==> config.mk <==
export PLATFORM = asap7
export DESIGN_NAME = dm_port_arbiter
export DESIGN_NICKNAME = d
export VERILOG_FILES = /design/src/rtl/dm_port_arbiter.sv
export SDC_FILE = /design/constraint.sdc
export NUM_CORES = 1
export LEC_CHECK = 0
export BUFFER_PORTS_ARGS = -buffer_cell BUFx3_ASAP7_75t_R
export CAP_MARGIN = 20
export CELL_PAD_IN_SITES_DETAIL_PLACEMENT = 1
export CELL_PAD_IN_SITES_GLOBAL_PLACEMENT = 1
export CORE_UTILIZATION = 33
export CORNER = TC
export CTS_CLUSTER_SIZE = 20
export DETAILED_ROUTE_END_ITERATION = 7
export GPL_TIMING_DRIVEN = 0
export PLACE_DENSITY_LB_ADDON = 0.1
export SYNTH_ARGS = -nofsm -noshare
export SYNTH_HDL_FRONTEND = slang
export SYNTH_SLANG_ARGS = --single-unit
==> constraint.sdc <==
# times in ps, capacitances in fF
create_clock -name CLK -period 230 [get_ports CLK]
set_clock_uncertainty 10 [all_clocks]
set_input_delay 46 -clock CLK [delete_from_list [all_inputs] [get_ports CLK]]
set_output_delay 46 -clock CLK [all_outputs]
set_load 2 [all_outputs]
==> src/rtl/dm_port_arbiter.sv <==
// Two-requester arbiter for the single data-memory port: requester 0 is the MEM stage, requester 1 a secondary master.
// Optional STARVE_GUARD_EN macro bounds how many req0 grants can pass while req1 is kept waiting.
module dm_port_arbiter #(
  parameter int AW         = 32,
  parameter int DW         = 32,
  parameter int MAX_STARVE = 4
) (
  input  logic          CLK,
  input  logic          RESET,
  input  logic          req0_valid,
  input  logic          req0_we,
  input  logic [AW-1:0] req0_addr,
  input  logic [DW-1:0] req0_wdata,
  output logic          req0_done,
  output logic [DW-1:0] req0_rdata,
  output logic          stall_MEM,
  input  logic          req1_valid,
  input  logic          req1_we,
  input  logic [AW-1:0] req1_addr,
  input  logic [DW-1:0] req1_wdata,
  output logic          req1_done,
  output logic [DW-1:0] req1_rdata,
  output logic          MemRead_2DM,
  output logic          MemWrite_2DM,
  output logic [AW-1:0] data_address_2DM,
  output logic [DW-1:0] data_write_2DM,
  input  logic [DW-1:0] data_read_fDM,
  input  logic          DM_ready_fDM
);

  typedef enum logic [1:0] {IDLE, BUSY0, BUSY1, DONE} state_t;

  state_t state, state_next;
  logic   grant0, grant1;
  logic   force1;
  logic   lat_we;
  logic   access_end;

`ifdef STARVE_GUARD_EN
  localparam int SW = $clog2(MAX_STARVE) + 1;
  logic [SW-1:0] starve_cnt;

  assign force1 = req1_valid && (starve_cnt == SW'(MAX_STARVE));

  always_ff @(posedge CLK) begin
    if (!RESET) begin
      starve_cnt <= '0;
    end else if (!req1_valid || grant1) begin
      starve_cnt <= '0;
    end else if (grant0) begin
      starve_cnt <= starve_cnt + 1'b1;
    end
  end
`else
  // Strict priority; the comparison only keeps MAX_STARVE referenced in this build.
  assign force1 = (MAX_STARVE < 0);
`endif

  assign stall_MEM  = req0_valid & ~req0_done;
  assign access_end = ((state == BUSY0) || (state == BUSY1)) && DM_ready_fDM;

  always_comb begin
    state_next = state;
    grant0     = 1'b0;
    grant1     = 1'b0;
    case (state)
      IDLE: begin
        if (req0_valid && !force1) begin
          grant0     = 1'b1;
          state_next = BUSY0;
        end else if (req1_valid) begin
          grant1     = 1'b1;
          state_next = BUSY1;
        end
      end
      BUSY0, BUSY1: begin
        if (DM_ready_fDM) state_next = DONE;
      end
      DONE:    state_next = IDLE;
      default: state_next = IDLE;
    endcase
  end

  always_ff @(posedge CLK) begin
    if (!RESET) begin
      state            <= IDLE;
      lat_we           <= 1'b0;
      data_address_2DM <= '0;
      data_write_2DM   <= '0;
      MemRead_2DM      <= 1'b0;
      MemWrite_2DM     <= 1'b0;
      req0_done        <= 1'b0;
      req1_done        <= 1'b0;
      req0_rdata       <= '0;
      req1_rdata       <= '0;
    end else begin
      state     <= state_next;
      req0_done <= 1'b0;
      req1_done <= 1'b0;
      // Winner's payload is latched so the DM sees a stable access even if the requester changes it.
      if (grant0) begin
        lat_we           <= req0_we;
        data_address_2DM <= req0_addr;
        data_write_2DM   <= req0_wdata;
        MemRead_2DM      <= ~req0_we;
        MemWrite_2DM     <= req0_we;
      end else if (grant1) begin
        lat_we           <= req1_we;
        data_address_2DM <= req1_addr;
        data_write_2DM   <= req1_wdata;
        MemRead_2DM      <= ~req1_we;
        MemWrite_2DM     <= req1_we;
      end else if (access_end) begin
        MemRead_2DM  <= 1'b0;
        MemWrite_2DM <= 1'b0;
        req0_done    <= (state == BUSY0);
        req1_done    <= (state == BUSY1);
        if (!lat_we) begin
          if (state == BUSY0) req0_rdata <= data_read_fDM;
          else                req1_rdata <= data_read_fDM;
        end
      end
    end
  end

endmodule

Yosys cells after proc, flatten, opt, wreduce, memory -nomap -nowiden. Cells that the tools add are included.

Register bits: 135. Bits in latches: 0. Bits in writable memories: 0. ROM bits: 0. Input port bits: 167. Output and inout port bits: 133. Logic and storage cells: 55. Memories: 0.

Add/sub/neg operators: 0. Multiply operators: 0. Div/mod/pow operators: 0. Order comparisons: 0. Equal/unequal tests: 5. Shifts and indexed selects: 0. Mux-type cells: 20. Bitwise logic cells: 10. Reduce and logical (&&, ||, !) cells: 10.

Operators with widths (count): $mux W32 (4); $mux W1 (12); $reduce_and A5 Y1 (2); $not A1 Y1 (9); $mux W2 (3); $pmux W2 S3 (1); $eq A2 B2 Y1 const B (2); $reduce_or A4 Y1 (1); $ne A3 B3 Y1 const B (1); $reduce_bool A3 Y1 (1); $eq A2 B1 Y1 const B (1); $logic_not A2 Y1 (1); $ne A2 B2 Y1 const B (1); $reduce_and A2 Y1 (1); $reduce_bool A2 Y1 (1); $reduce_or A2 Y1 (1); $and A1 B1 Y1 (1); $logic_and A1 B1 Y1 (1); $logic_or A1 B1 Y1 (1).

Longest topological paths before layout. Gate-level depths: netlist of the first run.

Depth in word-level cells: 6. Depth in mapped cells: 7.

Least setup slack after synthesis of the first run. Ideal clock, no wire load.

Kind: register to register. Start point: reg state[0]. End point: reg data_address_2DM[0]. Setup time: 18.0 ps. Arrival time: 220.1 ps. Path slack: -18.1 ps. Stages on the path, launching flop included: 7. Path buffers: 2. Period minus slack after synthesis: 248.1 ps. Cells stage by stage: DFFHQNx1 -> AND2x4 -> OA21x2 -> BUFx4f -> BUFx4f -> OA21x2 -> OA21x2.

Cells in the longest elaborated chain, start to end: 3.

Ends and longest elaborated chain: from (decl) (RTL line 33) `state_t state, state_next;`; from (signal assigned) (RTL line 97) `state <= state_next;`; $logic_not A2 Y1 * (RTL line 66) `case (state)`; $mux W1 (RTL line 66); $mux W32 / $reduce_bool A2 Y1 (equally long branches); to (signal assigned) (RTL line 103) `data_address_2DM <= req0_addr;`; to (signal assigned) (RTL line 109) `data_address_2DM <= req1_addr;`; to (decl) (RTL line 25) `output logic [AW-1:0] data_address_2DM,`.

Every way passes the cells marked *; elsewhere a longest branch is shown, timed or not. A chain may end at the register's enable or synchronous reset.

Worst setup path in the final report of the first run.
Start point: reg state[0]. End point: reg data_write_2DM[11].

Cells in the longest elaborated chain, start to end: 3.

Ends and longest elaborated chain: $logic_not A2 Y1 * (RTL line 66); $mux W1 (RTL line 66); $mux W32 / $reduce_bool A2 Y1 (equally long branches); to (signal assigned) (RTL line 104) `data_write_2DM <= req0_wdata;`; to (signal assigned) (RTL line 110) `data_write_2DM <= req1_wdata;`; to (decl) (RTL line 26) `output logic [DW-1:0] data_write_2DM,`.

Marked as above.

==> run metrics, run 1 <==
Yosys reg bits=135; Yosys top cell area share=0.433; Placeable Area=272 sq um; final hold vios=0; initial DRC count=106; Vias/cell=6.02; worst path buffer plus inverter count=3; drt pass-1 iters=4; Die Width=18.6 um; Final Non-Filler Cells=1427; critical path start-end classification=flop to flop; share of cells above drive strength 1=0.718; worst-skew pair later-pin latency=83 ps; Yosys Warn Count=1; Final Cell Area=151 sq um; post-layout util=0.556; fill count=2001; CP most frequent cell=OA21x2; drt wl/cell=2.08 um; initial core utilization=0.334; Die ar.=346 sq um; routability cong.=0.535; P per Cell Area=15400 mW/mm^2; Detailed Route WL=2.97 mm; Die H=18.6 um; # IOs=300; VDD IR max=0.00692 V; LEAKAGE=169 nW; Post-Place Cells=1161; Max Slew Vio Count=0; clock sink count=135; Area contributors post-synth=DFFHQNx1 43%, OA21x2 15%, OA211x2 8.2%; crit-path cells=BUFx6f > AND2x4 > OA21x2 > BUFx12f > BUFx12f > OA21x2 > OA21x2; r2r worst-path depth=7; Worst setup SP type=flop; HPWL after detailed placement=2.00 mm; fmax=3880 MHz; clock edge transition at the registers on the reported setup and hold paths=15 ps; Area Overhead vs Synth=66.4%; number of remaining DRC errors=0; arrival time worst endpoint=318 ps; top-count cell post-synth=INVx1; post-route setup slack=-27.5 ps; vias in the first global route=8457; # rows=61; DR vias=8594; Hold Crit Depth=3; Synth Flop Type=DFFHQNx1; Critical Path Start=state[0]; CTS tree=done; Yosys cell types=22; max_slew headroom=0.813; clock buffer depth=2; FF-to-FF End=data_write_2DM[11]; worst r2r src=state[0]; Post-Syn Area=90.9 sq um; run status=finished, violations left; Seq/Total Area, Yosys=0.433; # setup viols final=134; Post-DRT Antenna Nets=0; critical path's slowest cell=DFFHQNx2; first-pass GRT wire length=4.25 mm; largest fanout on the critical path=10; pin count of the biggest net entering global routing=17; Async SR Flop Fraction=0; DP Area=122 sq um; clock root buffer=BUFx4; Syn Nets=909; CTS Buf Count=17; Final Net Count=1459; most common library cells after synthesis=138 x INVx1, 135 x DFFHQNx1, 132 x OA21x2; Reg area=39.4 sq um; min-delay src=data_read_fDM[13]; maxcap violations=0; Endpoint, Worst Hold=req0_rdata[13]; syn avg cell area=0.122 sq um; Hold WC Path Type=primary input to flop; largest area contributor in the netlist=DFFHQNx1; delay of the slowest cell on the worst path=62 ps; flop-to-flop setup slack=-27 ps; Port-buffer cells=297; RSZ-0062 raised after global routing=yes; # H-tree levels=4; Critical Path End Type=flop; delay-heaviest family, CP=compound AO/OA/AOI/OAI gates; Critical Path RT=290 ps; crit path time final=257 ps; Multi-input gate area=41.3 sq um; diode count=0; synthesized instance count=742; fin crit share=1.12; grt ovf=0; Slew @ Worst Pin=59.7 ps; violated checks=setup timing; Total GRT Usage=0.0967
==> through the flow <==
stage	TNS (ps)	setup WS [ps]	hold slack, ps	power, W
after floorplan	-542	-5.34	40.8	0.00124
after global placement	-2803	-31.3	58.9	0.00146
after detailed placement	-2777	-31.2	58.9	0.00146
after CTS	-2180	-22.9	0.0911	0.00228
after global routing	-3551	-30.2	0.182	0.00240
final	-2467	-27.5	3.12	0.00233
==> worst register-to-register path: stages, from the launching register on <==
cell and delay, ps:
DFFHQNx2 62, BUFx6f 23, AND2x4 24, OA21x2 30
BUFx12f 26, BUFx12f 27, OA21x2 22, OA21x2 21
==> cell usage in the layout, fill, tap and decap left out, types with 2 or more instances in the layout <==
master        instances
AO21x1               64
NAND2x2              11
BUFx10               16
AND2x4                4
AND2x2               68
INVx1               137
CKINVDCx6p67          2
BUFx3               385
DFFHQNx1            134
INVx3                 3
BUFx6f               26
INVx6                 4
BUFx2               149
OA211x2              64
AO32x1                4
OR4x1                 2
NAND2x1              23
OA21x2              132
OR2x2                31
BUFx12f              23
BUFx4f                6
INVx5                 3
AND3x1                2
==> where the power goes <==
group	internal (W)	leakage (nW)	switching (W)	total (W)
combinational	0.000473	131	0.000304	0.000777
sequential	0.000802	30.3	0.0000230	0.000825
clock	0.000397	7.67	0.000333	0.000731
total	0.00167	169	0.000660	0.00233
==> final cells by class <==
cell class / count / area share
Sequential cell: 135 / 0.260
Tap cell: 122 / 0.0235
Multi-Input combinational cell: 412 / 0.273
Clock buffer: 20 / 0.0267
Inverter: 139 / 0.0407
Clock inverter: 12 / 0.0128
Buffer: 57 / 0.0561
Timing Repair Buffer: 530 / 0.306
==> worst max-delay path by stage <==
stage,to,slack [ps],cells after the start
final,data_write_2DM[11],-27,7
after floorplan,req1_rdata[13],-5,5
after detailed placement,data_address_2DM[9],-31,5
after global placement,data_address_2DM[5],-31,5
after CTS,data_write_2DM[21],-23,7
after global routing,data_write_2DM[19],-30,7
==> sequential cells by signal, summed over array words and instances, names as in the netlist <==
name	count
req1_done	1
req1_rdata	32
req0_done	1
MemRead_2DM	1
MemWrite_2DM	1
lat_we	1
state	2
req0_rdata	32
data_write_2DM	32
data_address_2DM	32
==> cell families after synthesis <==
kind of cell,synth area share
buf+inv,0.125
flops,0.433
simple gates,0.142
compound gates,0.300
==> routing by layer <==
layer,vias up,global-route usage,part of all wire,wire length (um)
M4,175,0.0476,0.098,290
M7,-,0,0,0
M1,3493,-,-,-
M5,0,0.0365,0.055,165
M6,0,0,0,0
M3,457,0.196,0.47,1410
M2,4469,0.195,0.37,1110
==> repair_timing <==
item | in CTS | in global routing
gates resized for setup | 50 | 47
endpoints found under the setup margin | 160 | 263
hold endpoints to repair | 102 | 3
setup buffers | 44 | 41
gates cloned | 4 | 12
hold buffers | 130 | 3
pin swaps | 5 | 3
Note: power is estimated with default switching activity, not from simulation.
==> run 2: changes to the inputs <==
Settings changed: SKIP_CTS_REPAIR_TIMING from default to 1.
==> run 2 against run 1 <==
The run still ends with setup timing unresolved. Highest routed layer unchanged. Sequential share of layout area up 1.3 points. Worst setup slack improved by 1.3 ps. Die area unchanged. Sequential power about the same. Non-clock buffer count decreased by 44. Largest power group unchanged. First-iteration DRC count grew 11%. Worst hold slack gained 3.7 ps.
==> run metrics, run 2 (synthesized netlist as in run 1, its figures left out) <==
run status=finished, violations left; violated checks=setup timing; Total GRT Usage=0.0874 (-0.00931); final hold vios=0 (unchanged); DR vias=8283 (-3.6%); FF-to-FF End=data_write_2DM[21]; clock sink count=135 (unchanged); HPWL after detailed placement=2.00 mm (unchanged); M4 routed wirelength=279 um (-3.8%); number of remaining DRC errors=0 (unchanged); # IOs=300 (unchanged); worst r2r src=state[0]; # H-tree levels=4 (unchanged); Die Width=18.6 um (unchanged); Endpoint, Worst Hold=data_address_2DM[26]; post-route setup slack=-26.2 ps (+1.31 ps); P per Cell Area=15700 mW/mm^2 (+1.8%); clock root buffer=BUFx4; leading cell type in the layout, fill and taps excluded=BUFx3; critical path start-end classification=flop to flop; initial DRC count=118 (+11%); Detailed Route WL=2.83 mm (-4.9%); CTS tree=done; VDD IR max=0.00750 V (+8.4%); vias in the first global route=7435 (-12%); drt pass-1 iters=3 (-1); pin count of the biggest net entering global routing=17 (unchanged); share of cells above drive strength 1=0.707 (-0.0109); wl on M2=1.06 mm (-4.1%); # rows=61 (unchanged); Placeable Area=272 sq um (unchanged); fmax=3900 MHz (+0.51%); worst-skew pair later-pin latency=83 ps (about the same); post-layout util=0.530 (-0.0261); Port-buffer cells=297 (unchanged); Area Overhead vs Synth=58.6%; commonest cells after routing, fill and taps aside=362 x BUFx3, 150 x BUFx2, 137 x INVx1; Die ar.=346 sq um (unchanged); Slew @ Worst Pin=59.6 ps (-0.0778 ps); arrival time worst endpoint=315 ps (-2 ps); fin crit share=1.11 (-0.00569); max_slew headroom=0.814 (about the same); Post-DRT Antenna Nets=0 (unchanged); CTS Buf Count=17 (unchanged); Max Slew Vio Count=0 (unchanged); Hold WC Path Type=primary input to flop; maxcap violations=0 (unchanged); clock edge transition at the registers on the reported setup and hold paths=19 ps (+3 ps); Final Cell Area=144 sq um (-4.7%); Hold Crit Depth=4 (+1); diode count=0 (unchanged); first-pass GRT wire length=3.81 mm (-10%); Worst setup SP type=flop; crit path time final=256 ps (-1.31 ps); routability cong.=0.535 (unchanged); r2r worst-path depth=6 (-1); flop-to-flop setup slack=-26 ps (about the same); Critical Path End Type=flop; min-delay src=req0_addr[26]; grt ovf=0 (unchanged); clock buffer depth=2 (unchanged); largest fanout on the critical path=10 (unchanged); Die H=18.6 um (unchanged); DP Area=122 sq um (unchanged); RSZ-0062 raised after global routing=yes; # setup viols final=136 (+1.5%); initial core utilization=0.334 (unchanged); Critical Path RT=289 ps (about the same); Final Net Count=1414 (-3.1%); M3 wire len=1.32 mm (-6.5%); LEAKAGE=156 nW (-7.8%); Vias/cell=5.99 (-0.48%); drt wl/cell=2.05 um (-1.8%)
[run 2: cell types whose count changed in the layout (fill, tap and decap cells not counted), sizes merged]
| cell | before | now |
|---|---|---|
| BUF | 607 | 563 |
| OR4 | 3 | 2 |
[run 2: final cells by class]
type / instances / area [sq um]
Fill cell: 1990 / 128
Timing Repair Buffer: 486 / 41.0
Multi-Input combinational cell: 411 / 40.8
Sequential cell: 135 / 39.4
Buffer: 57 / 7.23
Inverter: 139 / 6.14
Clock buffer: 20 / 4.04
Tap cell: 122 / 3.56
Clock inverter: 12 / 1.94
[run 2: how the worst max path moves through the flow]
stage | slack [ps] | cells after the start | start | end
CTS | -29 | 5 | state[0] | data_address_2DM[13]
detailed placement | -31 | 5 | state[0] | data_address_2DM[9]
floorplan | -5 | 5 | state[0] | req1_rdata[13]
global placement | -31 | 5 | state[0] | data_address_2DM[5]
global route | -31 | 5 | state[0] | req1_rdata[8]
finish | -26 | 6 | state[0] | data_write_2DM[21]
[run 2: metrics by stage]
stage	cells	hold slack, ps	power [W]	worst slack [ps]	setup TNS [ps]
CTS	1193	-28.3	0.00218	-29.5	-2916
finish	1382	6.84	0.00226	-26.2	-2651
global route	1382	1.66	0.00233	-31.2	-3779
global placement	1161	58.9	0.00146	-31.3	-2803
floorplan	742	40.8	0.00124	-5.34	-542
detailed placement	1161	58.9	0.00146	-31.2	-2777
[run 2: worst max-delay path, stage by stage, from the launching register on]
cell      delay (ps)
DFFHQNx2          76
AND2x4            32
OA21x2            29
BUFx12f           25
BUFx12f           22
OA21x2            21
OA21x2            21
[run 2: layer usage]
layer	up-vias	GRT usage	part of all wire
M7	-	0	0
M6	0	0	0
M5	0	0.0439	0.059
M4	185	0.0493	0.099
M3	451	0.162	0.47
M2	4246	0.179	0.38
M1	3401	-	-
[run 2: where the power goes]
part	switching, W	internal, W
clock network	0.000334	0.000397
logic	0.000285	0.000420
registers	0.0000248	0.000802
